**src/rtl/id_ex_stage_pkg.sv**
```systemverilog
// Shared definitions for the ID/EX pipeline register: ALU op encodings and
// default datapath widths.
package id_ex_stage_pkg;

  localparam int DEF_WIDTH    = 16;
  localparam int DEF_REG_BITS = 3;
  localparam int DEF_OP_BITS  = 3;

  typedef enum logic [2:0] {
    OP_ROL = 3'd0,
    OP_SLL = 3'd1,
    OP_ROR = 3'd2,
    OP_SRA = 3'd3,
    OP_ADD = 3'd4,
    OP_OR  = 3'd5,
    OP_XOR = 3'd6,
    OP_AND = 3'd7
  } alu_op_e;

endpackage

```
**src/rtl/id_ex_stage_if.sv**
```systemverilog
// Bundle of decode-side inputs, forwarding sources and EX-side outputs of the
// ID/EX stage.
interface id_ex_stage_if
  import id_ex_stage_pkg::*;
#(
  parameter int WIDTH    = DEF_WIDTH,
  parameter int REG_BITS = DEF_REG_BITS,
  parameter int OP_BITS  = DEF_OP_BITS
);
  // Handshake: in_valid marks a live instruction; there is no ready. The
  // stage always accepts unless stall is high, in which case the decode side
  // must keep presenting the same instruction; flush turns the next EX slot
  // into a bubble regardless of stall.
  logic                in_valid;
  logic                stall;
  logic                flush;
  logic [OP_BITS-1:0]  id_op;
  logic                id_inv_a;
  logic                id_inv_b;
  logic                id_sign;
  logic                id_cin;
  logic [REG_BITS-1:0] id_rs;
  logic [REG_BITS-1:0] id_rt;
  logic [REG_BITS-1:0] id_rd;
  logic                id_wr_en;
  logic [WIDTH-1:0]    id_rs_data;
  logic [WIDTH-1:0]    id_rt_data;
  logic [WIDTH-1:0]    id_imm;
  logic                id_use_imm;
  logic                exm_wr_en;
  logic [REG_BITS-1:0] exm_rd;
  logic [WIDTH-1:0]    exm_result;
  logic                mw_wr_en;
  logic [REG_BITS-1:0] mw_rd;
  logic [WIDTH-1:0]    mw_result;

  logic                ex_valid;
  logic [WIDTH-1:0]    ex_a;
  logic [WIDTH-1:0]    ex_b;
  logic [OP_BITS-1:0]  ex_op;
  logic                ex_inv_a;
  logic                ex_inv_b;
  logic                ex_sign;
  logic                ex_cin;
  logic [REG_BITS-1:0] ex_rd;
  logic                ex_wr_en;

  modport master (
    output in_valid, stall, flush, id_op, id_inv_a, id_inv_b, id_sign, id_cin,
           id_rs, id_rt, id_rd, id_wr_en, id_rs_data, id_rt_data, id_imm,
           id_use_imm, exm_wr_en, exm_rd, exm_result, mw_wr_en, mw_rd,
           mw_result,
    input  ex_valid, ex_a, ex_b, ex_op, ex_inv_a, ex_inv_b, ex_sign, ex_cin,
           ex_rd, ex_wr_en
  );

  modport slave (
    input  in_valid, stall, flush, id_op, id_inv_a, id_inv_b, id_sign, id_cin,
           id_rs, id_rt, id_rd, id_wr_en, id_rs_data, id_rt_data, id_imm,
           id_use_imm, exm_wr_en, exm_rd, exm_result, mw_wr_en, mw_rd,
           mw_result,
    output ex_valid, ex_a, ex_b, ex_op, ex_inv_a, ex_inv_b, ex_sign, ex_cin,
           ex_rd, ex_wr_en
  );

endinterface

```
**src/rtl/id_ex_stage_ex_fwd_mux.sv**
```systemverilog
// Three-way operand select: EX/MEM result, then MEM/WB result, then the
// register-file read. The youngest matching producer wins.
module id_ex_stage_ex_fwd_mux
  import id_ex_stage_pkg::*;
#(
  parameter int WIDTH    = DEF_WIDTH,
  parameter int REG_BITS = DEF_REG_BITS
) (
  input  logic [REG_BITS-1:0] src_rd,
  input  logic [WIDTH-1:0]    rf_data,
  input  logic                exm_wr_en,
  input  logic [REG_BITS-1:0] exm_rd,
  input  logic [WIDTH-1:0]    exm_result,
  input  logic                mw_wr_en,
  input  logic [REG_BITS-1:0] mw_rd,
  input  logic [WIDTH-1:0]    mw_result,
  output logic [WIDTH-1:0]    fwd_data
);

  always_comb begin
    fwd_data = rf_data;
    if (exm_wr_en && (exm_rd == src_rd)) begin
      fwd_data = exm_result;
    end else if (mw_wr_en && (mw_rd == src_rd)) begin
      fwd_data = mw_result;
    end
  end

endmodule

```
**src/rtl/id_ex_stage.sv**
```systemverilog
// ID/EX pipeline register: captures ALU controls and forwarded operands,
// with priority rst > flush > stall > capture.
module id_ex_stage
  import id_ex_stage_pkg::*;
#(
  parameter int WIDTH    = DEF_WIDTH,
  parameter int REG_BITS = DEF_REG_BITS,
  parameter int OP_BITS  = DEF_OP_BITS
) (
  input logic            clk,
  input logic            rst,
  id_ex_stage_if.slave   bus
);

  logic [WIDTH-1:0]    fwd_a;
  logic [WIDTH-1:0]    fwd_b;

  logic                ex_valid_d, ex_valid_q;
  logic [WIDTH-1:0]    ex_a_d, ex_a_q;
  logic [WIDTH-1:0]    ex_b_d, ex_b_q;
  logic [OP_BITS-1:0]  ex_op_d, ex_op_q;
  logic                ex_inv_a_d, ex_inv_a_q;
  logic                ex_inv_b_d, ex_inv_b_q;
  logic                ex_sign_d, ex_sign_q;
  logic                ex_cin_d, ex_cin_q;
  logic [REG_BITS-1:0] ex_rd_d, ex_rd_q;
  logic                ex_wr_en_d, ex_wr_en_q;

  id_ex_stage_ex_fwd_mux #(.WIDTH(WIDTH), .REG_BITS(REG_BITS)) u_fwd_a (
    .src_rd     (bus.id_rs),
    .rf_data    (bus.id_rs_data),
    .exm_wr_en  (bus.exm_wr_en),
    .exm_rd     (bus.exm_rd),
    .exm_result (bus.exm_result),
    .mw_wr_en   (bus.mw_wr_en),
    .mw_rd      (bus.mw_rd),
    .mw_result  (bus.mw_result),
    .fwd_data   (fwd_a)
  );

  id_ex_stage_ex_fwd_mux #(.WIDTH(WIDTH), .REG_BITS(REG_BITS)) u_fwd_b (
    .src_rd     (bus.id_rt),
    .rf_data    (bus.id_rt_data),
    .exm_wr_en  (bus.exm_wr_en),
    .exm_rd     (bus.exm_rd),
    .exm_result (bus.exm_result),
    .mw_wr_en   (bus.mw_wr_en),
    .mw_rd      (bus.mw_rd),
    .mw_result  (bus.mw_result),
    .fwd_data   (fwd_b)
  );

  always_comb begin
    // Default: bubble (flush); the same values as reset.
    ex_valid_d = 1'b0;
    ex_a_d     = '0;
    ex_b_d     = '0;
    ex_op_d    = OP_BITS'(OP_ROL);
    ex_inv_a_d = 1'b0;
    ex_inv_b_d = 1'b0;
    ex_sign_d  = 1'b0;
    ex_cin_d   = 1'b0;
    ex_rd_d    = '0;
    ex_wr_en_d = 1'b0;
    if (!bus.flush) begin
      if (bus.stall) begin
        ex_valid_d = ex_valid_q;
        ex_a_d     = ex_a_q;
        ex_b_d     = ex_b_q;
        ex_op_d    = ex_op_q;
        ex_inv_a_d = ex_inv_a_q;
        ex_inv_b_d = ex_inv_b_q;
        ex_sign_d  = ex_sign_q;
        ex_cin_d   = ex_cin_q;
        ex_rd_d    = ex_rd_q;
        ex_wr_en_d = ex_wr_en_q;
      end else begin
        // Fields are captured even for an invalid slot; only the write
        // enable is qualified so a dead slot can never retire a write.
        ex_valid_d = bus.in_valid;
        ex_a_d     = fwd_a;
        ex_b_d     = bus.id_use_imm ? bus.id_imm : fwd_b;
        ex_op_d    = bus.id_op;
        ex_inv_a_d = bus.id_inv_a;
        ex_inv_b_d = bus.id_inv_b;
        ex_sign_d  = bus.id_sign;
        ex_cin_d   = bus.id_cin;
        ex_rd_d    = bus.id_rd;
        ex_wr_en_d = bus.id_wr_en & bus.in_valid;
      end
    end
  end

  always_ff @(posedge clk) begin
    if (rst) begin
      ex_valid_q <= 1'b0;
      ex_a_q     <= '0;
      ex_b_q     <= '0;
      ex_op_q    <= OP_BITS'(OP_ROL);
      ex_inv_a_q <= 1'b0;
      ex_inv_b_q <= 1'b0;
      ex_sign_q  <= 1'b0;
      ex_cin_q   <= 1'b0;
      ex_rd_q    <= '0;
      ex_wr_en_q <= 1'b0;
    end else begin
      ex_valid_q <= ex_valid_d;
      ex_a_q     <= ex_a_d;
      ex_b_q     <= ex_b_d;
      ex_op_q    <= ex_op_d;
      ex_inv_a_q <= ex_inv_a_d;
      ex_inv_b_q <= ex_inv_b_d;
      ex_sign_q  <= ex_sign_d;
      ex_cin_q   <= ex_cin_d;
      ex_rd_q    <= ex_rd_d;
      ex_wr_en_q <= ex_wr_en_d;
    end
  end

  assign bus.ex_valid = ex_valid_q;
  assign bus.ex_a     = ex_a_q;
  assign bus.ex_b     = ex_b_q;
  assign bus.ex_op    = ex_op_q;
  assign bus.ex_inv_a = ex_inv_a_q;
  assign bus.ex_inv_b = ex_inv_b_q;
  assign bus.ex_sign  = ex_sign_q;
  assign bus.ex_cin   = ex_cin_q;
  assign bus.ex_rd    = ex_rd_q;
  assign bus.ex_wr_en = ex_wr_en_q;

endmodule

```
**src/flat_wrapper.sv**
```systemverilog
// flat-port wrapper written by rule: the top's interface ports become plain ports
module id_ex_stage_flat import id_ex_stage_pkg::*;
#(
  parameter int WIDTH    = DEF_WIDTH,
  parameter int REG_BITS = DEF_REG_BITS,
  parameter int OP_BITS  = DEF_OP_BITS
)
  (clk, rst, bus_in_valid, bus_stall, bus_flush, bus_id_op, bus_id_inv_a, bus_id_inv_b, bus_id_sign, bus_id_cin, bus_id_rs, bus_id_rt, bus_id_rd, bus_id_wr_en, bus_id_rs_data, bus_id_rt_data, bus_id_imm, bus_id_use_imm, bus_exm_wr_en, bus_exm_rd, bus_exm_result, bus_mw_wr_en, bus_mw_rd, bus_mw_result, bus_ex_valid, bus_ex_a, bus_ex_b, bus_ex_op, bus_ex_inv_a, bus_ex_inv_b, bus_ex_sign, bus_ex_cin, bus_ex_rd, bus_ex_wr_en);
  id_ex_stage_if #(.WIDTH(WIDTH), .REG_BITS(REG_BITS), .OP_BITS(OP_BITS)) bus_i ();
  input logic clk;
  input logic rst;
  input wire logic [$bits(bus_i.in_valid)-1:0] bus_in_valid;
  input wire logic [$bits(bus_i.stall)-1:0] bus_stall;
  input wire logic [$bits(bus_i.flush)-1:0] bus_flush;
  input wire logic [$bits(bus_i.id_op)-1:0] bus_id_op;
  input wire logic [$bits(bus_i.id_inv_a)-1:0] bus_id_inv_a;
  input wire logic [$bits(bus_i.id_inv_b)-1:0] bus_id_inv_b;
  input wire logic [$bits(bus_i.id_sign)-1:0] bus_id_sign;
  input wire logic [$bits(bus_i.id_cin)-1:0] bus_id_cin;
  input wire logic [$bits(bus_i.id_rs)-1:0] bus_id_rs;
  input wire logic [$bits(bus_i.id_rt)-1:0] bus_id_rt;
  input wire logic [$bits(bus_i.id_rd)-1:0] bus_id_rd;
  input wire logic [$bits(bus_i.id_wr_en)-1:0] bus_id_wr_en;
  input wire logic [$bits(bus_i.id_rs_data)-1:0] bus_id_rs_data;
  input wire logic [$bits(bus_i.id_rt_data)-1:0] bus_id_rt_data;
  input wire logic [$bits(bus_i.id_imm)-1:0] bus_id_imm;
  input wire logic [$bits(bus_i.id_use_imm)-1:0] bus_id_use_imm;
  input wire logic [$bits(bus_i.exm_wr_en)-1:0] bus_exm_wr_en;
  input wire logic [$bits(bus_i.exm_rd)-1:0] bus_exm_rd;
  input wire logic [$bits(bus_i.exm_result)-1:0] bus_exm_result;
  input wire logic [$bits(bus_i.mw_wr_en)-1:0] bus_mw_wr_en;
  input wire logic [$bits(bus_i.mw_rd)-1:0] bus_mw_rd;
  input wire logic [$bits(bus_i.mw_result)-1:0] bus_mw_result;
  output wire logic [$bits(bus_i.ex_valid)-1:0] bus_ex_valid;
  output wire logic [$bits(bus_i.ex_a)-1:0] bus_ex_a;
  output wire logic [$bits(bus_i.ex_b)-1:0] bus_ex_b;
  output wire logic [$bits(bus_i.ex_op)-1:0] bus_ex_op;
  output wire logic [$bits(bus_i.ex_inv_a)-1:0] bus_ex_inv_a;
  output wire logic [$bits(bus_i.ex_inv_b)-1:0] bus_ex_inv_b;
  output wire logic [$bits(bus_i.ex_sign)-1:0] bus_ex_sign;
  output wire logic [$bits(bus_i.ex_cin)-1:0] bus_ex_cin;
  output wire logic [$bits(bus_i.ex_rd)-1:0] bus_ex_rd;
  output wire logic [$bits(bus_i.ex_wr_en)-1:0] bus_ex_wr_en;
  assign bus_i.in_valid = bus_in_valid;
  assign bus_i.stall = bus_stall;
  assign bus_i.flush = bus_flush;
  assign bus_i.id_op = bus_id_op;
  assign bus_i.id_inv_a = bus_id_inv_a;
  assign bus_i.id_inv_b = bus_id_inv_b;
  assign bus_i.id_sign = bus_id_sign;
  assign bus_i.id_cin = bus_id_cin;
  assign bus_i.id_rs = bus_id_rs;
  assign bus_i.id_rt = bus_id_rt;
  assign bus_i.id_rd = bus_id_rd;
  assign bus_i.id_wr_en = bus_id_wr_en;
  assign bus_i.id_rs_data = bus_id_rs_data;
  assign bus_i.id_rt_data = bus_id_rt_data;
  assign bus_i.id_imm = bus_id_imm;
  assign bus_i.id_use_imm = bus_id_use_imm;
  assign bus_i.exm_wr_en = bus_exm_wr_en;
  assign bus_i.exm_rd = bus_exm_rd;
  assign bus_i.exm_result = bus_exm_result;
  assign bus_i.mw_wr_en = bus_mw_wr_en;
  assign bus_i.mw_rd = bus_mw_rd;
  assign bus_i.mw_result = bus_mw_result;
  assign bus_ex_valid = bus_i.ex_valid;
  assign bus_ex_a = bus_i.ex_a;
  assign bus_ex_b = bus_i.ex_b;
  assign bus_ex_op = bus_i.ex_op;
  assign bus_ex_inv_a = bus_i.ex_inv_a;
  assign bus_ex_inv_b = bus_i.ex_inv_b;
  assign bus_ex_sign = bus_i.ex_sign;
  assign bus_ex_cin = bus_i.ex_cin;
  assign bus_ex_rd = bus_i.ex_rd;
  assign bus_ex_wr_en = bus_i.ex_wr_en;
  id_ex_stage #(.WIDTH(WIDTH), .REG_BITS(REG_BITS), .OP_BITS(OP_BITS)) u_core (.clk(clk), .rst(rst), .bus(bus_i));
endmodule
```
**config.mk**
```make
export PLATFORM = asap7
export DESIGN_NAME = id_ex_stage_flat
export DESIGN_NICKNAME = d
export VERILOG_FILES = /design/src/rtl/id_ex_stage_pkg.sv /design/src/rtl/id_ex_stage_if.sv /design/src/rtl/id_ex_stage_ex_fwd_mux.sv /design/src/rtl/id_ex_stage.sv /design/src/flat_wrapper.sv
export SDC_FILE = /design/constraint.sdc
export NUM_CORES = 1
export LEC_CHECK = 0
export ABC_AREA = 1
export BUFFER_PORTS_ARGS = -buffer_cell BUFx3_ASAP7_75t_R
export CORE_MARGIN = 2.5
export CORE_UTILIZATION = 38
export CORNER = BC
export CTS_CLUSTER_DIAMETER = 10
export DETAILED_ROUTE_END_ITERATION = 10
export GPL_ROUTABILITY_DRIVEN = 0
export GPL_TIMING_DRIVEN = 0
export SYNTH_ARGS = -nofsm -noshare
export SYNTH_HDL_FRONTEND = slang
export SYNTH_SLANG_ARGS = --single-unit
```
**constraint.sdc**
```tcl
# times in ps, capacitances in fF
create_clock -name clk -period 170 [get_ports clk]
set_input_delay 34 -clock clk [delete_from_list [all_inputs] [get_ports clk]]
set_output_delay 34 -clock clk [all_outputs]
set_load 2 [all_outputs]
```
=== Word level (Yosys, flattened, before mapping) ===
Index checks and enable logic that the tools add are counted.

* $add $sub $neg: 0
* $mul: 0
* Divide/modulo/power cells: 0
* $lt $le $gt $ge: 0
* Eq/ne operators: 4
* Shift operators: 0
* Mux-type cells: 5
* Bitwise gates (word level): 1
* Reductions and logical operators: 5

{| class="wikitable"
|+ Operators by type and width
! cell !! count
|-
| 2-to-1 mux 16 bit || 5
|-
| equality test 3 bit || 4
|-
| logical AND 1 bit || 4
|-
| OR reduction 2 bit || 1
|-
| AND 1 bit || 1
|}

* Bits in registers: 44
* Bits in latches: 0
* Memory bits (writable): 0
* ROM bits: 0
* Memories: 0

=== Longest topological paths before layout ===
Gate-level depths: netlist of run 1.

* Depth after elaboration: 5
* Gate-level depth with buffers: 9
* Mapped depth without buffers: 8

=== Cells and area by module ===
A second synthesis of run 1 with hierarchy kept.

* Cell total of the unflattened synthesis: 555
* Area, all modules: 64.910 µm²

{| class="wikitable"
|+ By module, submodules not included
! module !! times used !! cells each !! area each (µm²) !! seq. area each (µm²)
|-
| id_ex_stage || 1 || 271 || 33.447 || 12.830
|-
| id_ex_stage_ex_fwd_mux || 2 || 142 || 15.732 || 0.000
|}

=== Worst setup path after synthesis of run 1 ===
OpenSTA, ideal clock, no wires.

* Kind: input to register
* From: in bus_id_rt[0]
* To: reg u_core.ex_b_q[0] (netlist: u_core.bus.ex_b[0])
* Setup time: 15.4 ps
* Arrival: 142.2 ps
* Required time: 154.6 ps
* Slack: 12.4 ps
* Stages: 9
* Cells stage by stage: INVx1 -> OAI21x1 -> INVx1 -> NAND2x1 -> NOR2x2 -> BUFx6f -> AOI21x1 -> OAI21x1 -> AOI21x1

* Longest elaborated chain between the ends: 5
* Elaborated cells on any way between the ends: 7
* Those cells by class: 2 x eq/ne; 3 x mux; 2 x reduce/logical

{| class="wikitable"
|+ RTL lines
! what !! line !! source
|-
| start, declared || flat_wrapper.sv:21 || <nowiki>input wire logic [$bits(bus_i.id_rt)-1:0] bus_id_rt;</nowiki>
|-
| equality test 3 bit || id_ex_stage_ex_fwd_mux.sv:24 || <nowiki>end else if (mw_wr_en && (mw_rd == src_rd)) begin</nowiki>
|-
| logical AND 1 bit || id_ex_stage_ex_fwd_mux.sv:24 ||
|-
| 2-to-1 mux 16 bit || id_ex_stage_ex_fwd_mux.sv:24 ||
|-
| 2-to-1 mux 16 bit (*) || id_ex_stage_ex_fwd_mux.sv:22 || <nowiki>if (exm_wr_en && (exm_rd == src_rd)) begin</nowiki>
|-
| 2-to-1 mux 16 bit (*) || id_ex_stage.sv:82 || <nowiki>ex_b_d = bus.id_use_imm ? bus.id_imm : fwd_b;</nowiki>
|-
| end signal, assigned || id_ex_stage.sv:98 || <nowiki>ex_b_q <= '0;</nowiki>
|-
| end signal, assigned || id_ex_stage.sv:109 || <nowiki>ex_b_q <= ex_b_d;</nowiki>
|-
| end, declared || id_ex_stage.sv:20 || <nowiki>logic [WIDTH-1:0] ex_b_d, ex_b_q;</nowiki>
|}

Every way passes the cells marked *; elsewhere a longest branch is shown, timed or not.
A chain may end at the register's enable or synchronous reset.

=== Worst setup path after layout of run 1 ===
* From: reg u_core.ex_valid_q (netlist: u_core.bus.ex_valid)
* To: out bus_ex_valid

{| class="wikitable"
|+ RTL lines
! what !! line !! source
|-
| start, declared || id_ex_stage.sv:18 || <nowiki>logic ex_valid_d, ex_valid_q;</nowiki>
|-
| start signal, assigned || id_ex_stage.sv:107 || <nowiki>ex_valid_q <= ex_valid_d;</nowiki>
|-
| end, declared || flat_wrapper.sv:34 || <nowiki>output wire logic [$bits(bus_i.ex_valid)-1:0] bus_ex_valid;</nowiki>
|}

No word-level cell between the ends.

==> impl_results.md, run 1 <==
* Hold slack at 3.20 ps
* Cells along the critical path: INVx1 > BUFx3
* GRT M4 Usage at 0.0403
* Register area at 12.8 um2
* Worst Path Arrival at 110 ps
* Worst Setup EP: bus_ex_valid
* Final hold violations at 0
* Worst path depth at 2
* Vias/cell at 6.29
* Die footprint at 283 um2
* Bufs and invs on worst path at 2
* Worst-Margin Slew at 59.3 ps
* Most Crowded Layer GR: M2
* Reg2reg end: u_core.bus.ex_valid
* Syn nets at 557
* Setup TNS Final at 0 ps
* Critical path endpoint category: output pin
* Slowest-stage cell, CP: DFFHQNx1
* CTS resizes at 0
* Switching part of the total at 0.323
* N_diodes at 0
* Hold-fix buffers, CTS at 0
* Synth async-reset ratio at 0
* Synth Instances at 446
* Core area at 137 um2
* Area delta synth->final at 32.1%
* Net switching power at 0.000383 W
* Critical path startpoint: u_core.bus.ex_valid
* Clk_skew at 0 ps
* CP Max Fanout at 2
* Num CTS Buffers at 5
* Total gr overflow at 0
* Maximum vdd ir drop at 5060 uV
* Routed via count at 4356
* Comb pwr share at 0.375
* Routed Antenna Nets at 0
* Delay of the slowest critical-path stage at 42 ps
* Clock buffer depth at 2
* Port bufs at 153
* R2r worst-path depth at 3
* Chip Height at 16.8 um
* Status: finished, final reports clean
* # DRC at 0
* Footprint of the multi-input gates at 33.2 um2
* TritonRoute pass-1 iters at 4
* Worst min path class: input pin to flop
* Clock sinks at 44
* Startpoint Class: flop
* Largest net degree at the start of global routing at 14
* Synth warn at 1
* Post-Syn Area at 53.2 um2
* Internal power at 0.000804 W
* Fin nets at 717
* Min Tclk post-route at 143 ps
* Worst EP required at 136 ps
* R2R Setup Slk at 88 ps
* Chip width at 16.8 um
* Tcrit/Tclk final at 0.844
* CTS root buffer: BUFx4
* Initial core utilization at 0.390
* WL final at 1.61 mm
* Vias in the first global route at 4379
* Fmax at 6.97 GHz
* Slew Viols, Final at 0
* Row count at 43
* Clk slew on worst S/H paths at 21 ps
* Clock insertion delay at the later pin of the skew report at 44 ps
* Reg-to-reg startpoint: u_core.bus.ex_valid
* H-tree depth at 2
* Grt M3 use at 0.126
* Share of cells above drive strength 1 at 0.429
* Post-DR wirelength/cell at 2.33 um
* Top FF cell, synth: DFFHQNx1
* CTS tree: done
* #FFs+latches synth at 44
* Average cell area after synthesis at 0.119 um2
* # fillers at 799
* Max_cap viols at 0
* Top delay family on crit path: flip-flops
* Top Ports at 155
* First-pass GRT wire length at 2.45 mm
* Leak at 42.9 nW
* Final setup vio count at 0
* Total Routing Usage GR at 0.0693
* Cell variety after synth at 26
* Drt initial violations at 27
* Design Power at 0.00119 W
* M2 usage at 0.136
* Sequential Power Share at 0.352
* Fraction of the yosys area taken by sequential cells at 0.241
* Setup Crit Path Kind: flop to output pin
* RSZ-0062 raised after global routing: no
* # Post-CTS Setup Buffers at 0
* Power Density at 16900 nW/um2
* Max-slew headroom at 0.815
* Clock share of power at 0.273
* Post-DP HPWL at 1.41 mm
[final cells by class]
type / instances / area share
multi-input cells: 285 / 0.473
repair buffers: 153 / 0.190
flip-flops and latches: 44 / 0.182
inverters: 86 / 0.0543
plain buffers: 31 / 0.0477
well taps: 86 / 0.0357
clock buffers: 7 / 0.0168
[layout by cell type (no fill, tap or decap), drive strengths merged]
cell    instances
BUF           191
INV            86
AOI21          81
OAI21          52
DFFHQN         44
AO21           35
NAND2          23
OA21           20
AND2           19
NAND3          16
NOR3           16
NOR2           11
XNOR2           6
XOR2            4
OR2             1
AND3            1
[cell families (layout without fill, tap and decap cells)]
group | count (synthesis) | in the layout | synth area share
AO/OA/AOI/OAI | 188 | 188 | 0.387
XOR/XNOR | 10 | 10 | 0.0307
buffers and inverters | 117 | 277 | 0.135
flip-flops | 44 | 44 | 0.241
AND/OR/NAND/NOR | 87 | 87 | 0.206
[cells in the mapped netlist (5+ instances only)]
master,number,share of area
NAND2x2,14,0.038
BUFx2,14,0.019
NAND3x1,16,0.048
INVx1,83,0.068
BUFx3,5,0.0082
AOI21x1,81,0.18
OAI21x1,52,0.11
NOR3x1,16,0.048
AO21x1,35,0.058
AND2x2,19,0.031
DFFHQNx1,44,0.24
NAND2x1,9,0.015
NOR2x1,7,0.012
BUFx6f,8,0.022
OA21x2,20,0.038
[through the flow]
step / std cells / setup slack (ps) / area [um2] / utilization
3_5_place_dp: 685 / -15.3 / 69.1 / 0.506
3_3_place_gp: 685 / -14.6 / 69.1 / 0.506
5_1_grt: 692 / 22.5 / 70.3 / 0.515
6_report: 692 / 26.5 / 70.3 / 0.515
4_1_cts: 692 / 25.6 / 70.3 / 0.515
2_1_floorplan: 446 / 12.4 / 53.2 / -
[metal layers]
metal	part of all wire	routed length [um]
M2	0.36	581
M3	0.42	675
M4	0.12	201
M5	0.095	153
M6	0	0
M7	0	0
[worst reg2reg max path, stage delays in order (launching register included)]
cell	delay, ps
DFFHQNx1	42
NOR2x1	10
AO21x1	12
AND2x2	14
[worst min-delay path by stage]
stage | start | endpoint | slack [ps] | depth (start not counted)
6_report | bus_id_imm[2] | u_core.bus.ex_b[2] | 3 | 3
2_1_floorplan | bus_id_imm[14] | u_core.bus.ex_b[14] | 39 | 2
5_1_grt | bus_id_imm[2] | u_core.bus.ex_b[2] | 2 | 3
3_5_place_dp | u_core.bus.ex_b[7] | u_core.bus.ex_b[7] | 45 | 2
4_1_cts | bus_id_imm[2] | u_core.bus.ex_b[2] | 2 | 3
3_3_place_gp | u_core.bus.ex_a[14] | u_core.bus.ex_a[14] | 45 | 2
[registers in the layout, summed over array words and instances, names as in the netlist, 3 cells and up]
register          count
u_core.bus.ex_a      16
u_core.bus.ex_b      16
u_core.bus.ex_op      3
u_core.bus.ex_rd      3
[power by group through the flow]
stage	Clock (W)	Combinational [W]	Sequential [W]
floorplan	0	0.000300	0.000431
global placement	0	0.000446	0.000432
CTS	0.000329	0.000449	0.000418
finish	0.000324	0.000445	0.000417
detailed placement	0	0.000449	0.000432
global route	0.000337	0.000466	0.000418
No activity file was read; power rests on OpenSTA's default activity.
==> run 2, diff against run 1 <==
Clock period 170 ps to 140 ps, I/O delays scaled along.
==> run 2 against run 1 <==
Effect of this change: sequential power increased by 21%; clock power shrank 12%; power up 14%; cell count rose by 3.8%; die area did not move; non-clock buffer count up 25; global-route usage hardly changed; hold slack better by 2.0 ps; register-to-register slack worse by 42 ps; wire length shrank 0.19%; cell area is 2.4% higher; combinational power up 25%.
==> impl_results.md, run 2 (synthesis gave the netlist of run 1 again) <==
* Drt initial violations at 64
* Vias in the first global route at 4449
* Routed Antenna Nets at 0
* WL final at 1.61 mm
* Clock buffer depth at 2
* Total Routing Usage GR at 0.0693
* CTS resizes at 0
* Leak at 44.3 nW
* Post-DP HPWL at 1.41 mm
* Initial core utilization at 0.390
* Largest net degree at the start of global routing at 15
* Maximum vdd ir drop at 4830 uV
* H-tree depth at 2
* CP Max Fanout at 2
* Chip width at 16.8 um
* Area delta synth->final at 35.2%
* Post-Layout Cell Count at 718
* N_diodes at 0
* Worst-Margin Slew at 56.0 ps
* Reg2reg end: u_core.bus.ex_valid
* # DRC at 0
* Worst hold path startpoint: bus_id_op[0]
* Hold endpoint: u_core.bus.ex_op[0]
* Worst Path Arrival at 109 ps
* Core area at 137 um2
* Clock sinks at 44
* Total gr overflow at 0
* Commonest non-fill, non-tap cell in the layout: BUFx3
* Final setup vio count at 0
* Status: finished, final reports clean
* Setup Crit Path Kind: flop to output pin
* RSZ-0062 raised after global routing: yes
* Chip Height at 16.8 um
* CTS root buffer: BUFx4
* Worst EP required at 112 ps
* R2R Setup Slk at 46 ps
* Most frequent cells in the layout: 166 x BUFx3, 82 x INVx1, 81 x AOI21x1, 52 x OAI21x1, 44 x DFFHQNx1
* Tcrit/Tclk final at 0.980
* Clk slew on worst S/H paths at 22 ps
* Worst min path class: input pin to flop
* First-pass GRT wire length at 2.46 mm
* Top Ports at 155
* Startpoint Class: flop
* Vias/cell at 6.14
* Clk_skew at 0 ps
* Worst Hold Depth at 3
* Fin nets at 742
* Share of cells above drive strength 1 at 0.454
* Min Tclk post-route at 137 ps
* Hold slack at 5.20 ps
* # fillers at 798
* Routed via count at 4408
* Slew Viols, Final at 0
* Row count at 43
* Clock insertion delay at the later pin of the skew report at 44 ps
* TritonRoute pass-1 iters at 4
* Fmax at 7.29 GHz
* Design Power at 0.00135 W
* Critical path endpoint category: output pin
* Num CTS Buffers at 5
* Reg-to-reg startpoint: u_core.bus.ex_valid
* CTS tree: done
* R2r worst-path depth at 4
* Power Density at 18800 nW/um2
* Final hold violations at 0
* Max-slew headroom at 0.825
* Post-DR wirelength/cell at 2.24 um
* Max_cap viols at 0
* Port bufs at 153
* Post-Place Cells at 685
* Die footprint at 283 um2
run 2: cell count changes in the layout (fill, tap and decap cells not counted), sizes merged:
cell,previous run,this run
BUF,191,215
INV,86,88
run 2: area by class of cell:
class / count / area (um2) / share of cell area
Clock buffer: 6 / 0.627 / 0.00871
Inverter: 86 / 3.91 / 0.0543
Clock inverter: 2 / 0.175 / 0.00243
Buffer: 31 / 3.38 / 0.0470
Tap cell: 86 / 2.51 / 0.0348
Timing Repair Buffer: 178 / 15.3 / 0.213
Sequential cell: 44 / 12.8 / 0.178
Multi-Input combinational cell: 285 / 33.2 / 0.462
run 2: report_power, final:
| part | total (W) | leakage [nW] | switching, W | internal, W |
|---|---|---|---|---|
| logic | 0.000558 | 36.5 | 0.000294 | 0.000264 |
| registers | 0.000506 | 7.18 | 0.0000104 | 0.000496 |
| clock network | 0.000286 | 0.598 | 0.000173 | 0.000113 |
run 2: what timing repair did:
| action | CTS | global route |
|---|---|---|
| hold buffers | 16 | 0 |
| endpoints found under the setup margin | 0 | 20 |
| setup buffers | 0 | 9 |
| endpoints found under the hold margin | 16 | 0 |
run 2: how the worst max path moves through the flow:
stage                        startpoint                   to  slack [ps]  cells past startpoint
floorplan                 bus_exm_rd[2]   u_core.bus.ex_b[0]         -10                      7
global placement          bus_exm_rd[0]  u_core.bus.ex_a[10]         -38                     10
detailed placement        bus_exm_rd[0]  u_core.bus.ex_a[10]         -40                     10
CTS                 u_core.bus.ex_valid         bus_ex_valid         0.4                      2
global route        u_core.bus.ex_b[11]         bus_ex_b[11]          -2                      2
finish              u_core.bus.ex_b[11]         bus_ex_b[11]           3                      2
run 2: per-layer routing:
layer | routed length, um | vias to the layer above | track usage
M1 | - | 1808 | -
M2 | 562 | 2243 | 0.134
M3 | 686 | 253 | 0.127
M4 | 222 | 102 | 0.0448
M5 | 136 | 2 | 0.0355
M6 | 0 | 0 | 0
M7 | 0 | - | 0
run 2: worst max-delay path: stages, from the launching register on:
cell,delay (ps)
DFFHQNx1,43
INVx1,7
BUFx3,14
run 2: stage by stage:
stage	util	setup TNS, ps	worst slack, ps	instance area, um2
finish	0.527	0	2.87	72.0
global route	0.527	-13.3	-2.24	72.0
CTS	0.521	0	0.353	71.2
detailed placement	0.507	-1046	-39.7	69.3
global placement	0.507	-1004	-37.8	69.3
floorplan	-	-215	-10.5	53.4
==> run 3, diff against run 2 <==
Settings changed: ABC_AREA 1 to unset, PLACE_DENSITY set to 0.67.
==> run 3 against run 2 <==
Effect of this change: critical path depth stayed put; utilization is 2.4 points higher; largest cell class unchanged; flip-flop and latch count unchanged; hold slack worse by 4.0 ps; sequential power hardly changed; critical endpoint is now bus_ex_a[5]; cell area fell by 13%.
==> impl_results.md, run 3 <==
* Setup TNS Final at 0 ps
* Post-synthesis xor/xnor area fraction at 0.0768
* Largest net degree at the start of global routing at 14
* Max-slew headroom at 0.883
* Worst Path Arrival at 107 ps
* Startpoint Class: flop
* Final hold violations at 0
* Fin nets at 622
* Synth async-reset ratio at 0
* Simple-gate area share of the yosys netlist at 0.172
* Worst-Margin Slew at 37.3 ps
* Synth area leader: DFFHQNx1
* H-tree depth at 2
* Synth warn at 1
* Final WS setup at 5.31 ps
* Most frequent cells in the layout: 160 x BUFx3, 49 x AO21x1, 48 x INVx1, 44 x DFFHQNx1, 32 x AND5x1
* Post-DP HPWL at 1.33 mm
* WL final at 1.55 mm
* Pre-CTS setup slack at -43.9 ps
* Status: finished, final reports clean
* Row count at 39
* Clk slew on worst S/H paths at 21 ps
* First-pass GRT wire length at 2.24 mm
* Slew Viols, Final at 0
* TritonRoute pass-1 iters at 4
* Area delta synth->final at 41.1%
* #FFs+latches synth at 44
* Chip width at 15.8 um
* Worst Hold Depth at 2
* # DRC at 0
* Clock sinks at 44
* Routed Antenna Nets at 0
* Die footprint at 249 um2
* Syn nets at 450
* Final setup vio count at 0
* Chip Height at 15.8 um
* Synth area leaders: DFFHQNx1 29%, AO21x1 9.7%, AND5x1 8.4%
* Post-Syn Area at 44.2 um2
* Tcrit/Tclk final at 0.962
* CTS tree: done
* Post-route cell area at 62.4 um2
* Vias/cell at 7.14
* Post-synthesis compound-gate area fraction at 0.353
* Top Ports at 155
* Critical path endpoint category: output pin
* Post-DR wirelength/cell at 2.63 um
* Top FF cell, synth: DFFHQNx1
* Yosys top cell area share at 0.290
* Hold slack at 1.16 ps
* Vias in the first global route at 3983
* Commonest non-fill, non-tap cell in the layout: BUFx3
* Min Tclk post-route at 135 ps
* Worst min path class: input pin to flop
* Synth Instances at 339
* Top-count cell post-synth: AO21x1
* Total Routing Usage GR at 0.0723
* Leak at 41.1 nW
* Total gr overflow at 0
* N_diodes at 0
* Routed via count at 4211
* CP Max Fanout at 2
* Critical path startpoint: u_core.bus.ex_a[5]
* Largest family of logic cells by synthesized area: compound AO/OA/AOI/OAI gates
* Share of cells above drive strength 1 at 0.613
* Cell variety after synth at 23
* Power Density at 21100 nW/um2
* Num CTS Buffers at 5
* Core area at 113 um2
* Footprint of the multi-input gates at 26.6 um2
* CTS root buffer: BUFx4
* Fmax at 7.42 GHz
* R2r worst-path depth at 4
* Fraction of the yosys area taken by sequential cells at 0.290
* Port bufs at 154
* Max_cap viols at 0
* Average cell area after synthesis at 0.130 um2
* Setup Crit Path Kind: flop to output pin
* Reg-to-reg startpoint: u_core.bus.ex_b[6]
* Hold endpoint: u_core.bus.ex_a[5]
* Register area at 12.8 um2
* Initial core utilization at 0.391
* Reg2reg end: u_core.bus.ex_b[6]
* Adder-Cell Fraction of Synth Area at 0
* # fillers at 675
* DP Area at 60.4 um2
* R2R Setup Slk at 42 ps
* Fin util at 0.551
* Worst hold path startpoint: bus_exm_result[5]
* Worst EP required at 112 ps
* Clock insertion delay at the later pin of the skew report at 43 ps
* Most frequent cells after synthesis: 49 x AO21x1, 48 x INVx1, 44 x DFFHQNx1, 32 x AND5x1, 27 x OA211x2
* RSZ-0062 raised after global routing: no
* Drt initial violations at 84
* Maximum vdd ir drop at 8480 uV
* Clock buffer depth at 2
* Clk_skew at 0 ps
==> run 3: what timing repair did <==
| action | in CTS | in global routing |
|---|---|---|
| hold buffers | 0 | 10 |
| endpoints found under the setup margin | 0 | 1 |
| resized for setup | 0 | 0 |
| hold endpoints to repair | 0 | 10 |
| setup buffers | 0 | 1 |
==> run 3: kinds of logic after synthesis <==
logic type | Yosys count
buf+inv | 80
simple gates | 70
xor+xnor | 21
flops | 44
compound gates | 124
==> run 3: final cells by class <==
class                      instances  share of cell area
timing repair buffer             165               0.229
tap                               78              0.0365
multi-input combinational        215               0.427
inverter                          48              0.0337
clock buffer                       8              0.0175
buffer                            32              0.0507
sequential                        44               0.206
==> run 3: where the power goes <==
part | switching [W] | internal (W) | leakage, nW
Clock | 0.000166 | 0.000199 | 0.924
Sequential | 0.00000566 | 0.000497 | 7.20
Combinational | 0.000190 | 0.000260 | 33.0
Total | 0.000361 | 0.000957 | 41.1
==> run 3: worst max-delay path: stages, from the launching register on <==
cell and delay [ps]:
DFFHQNx1 38, INVx1 9, BUFx3 15
==> run 3: worst max path at each step <==
| stage | to | slack, ps |
|---|---|---|
| after CTS | bus_ex_a[1] | 4 |
| after floorplan | u_core.bus.ex_a[10] | -14 |
| final | bus_ex_a[5] | 5 |
| after detailed placement | u_core.bus.ex_a[13] | -44 |
| after global routing | bus_ex_rd[1] | 0.3 |
| after global placement | u_core.bus.ex_a[14] | -43 |
==> run 3: per-layer routing <==
metal	vias to the layer above	routed length [um]	GRT usage
M4	103	245	0.0540
M7	-	0	0
M1	1646	-	-
M6	2	0	0
M3	317	627	0.124
M5	4	187	0.0543
M2	2139	490	0.129
==> run 3: through the flow <==
stage / std cells / power, W
6_report: 590 / 0.00132
5_1_grt: 590 / 0.00135
4_1_cts: 579 / 0.00131
3_5_place_dp: 571 / 0.000964
3_3_place_gp: 571 / 0.000961
2_1_floorplan: 339 / 0.000793
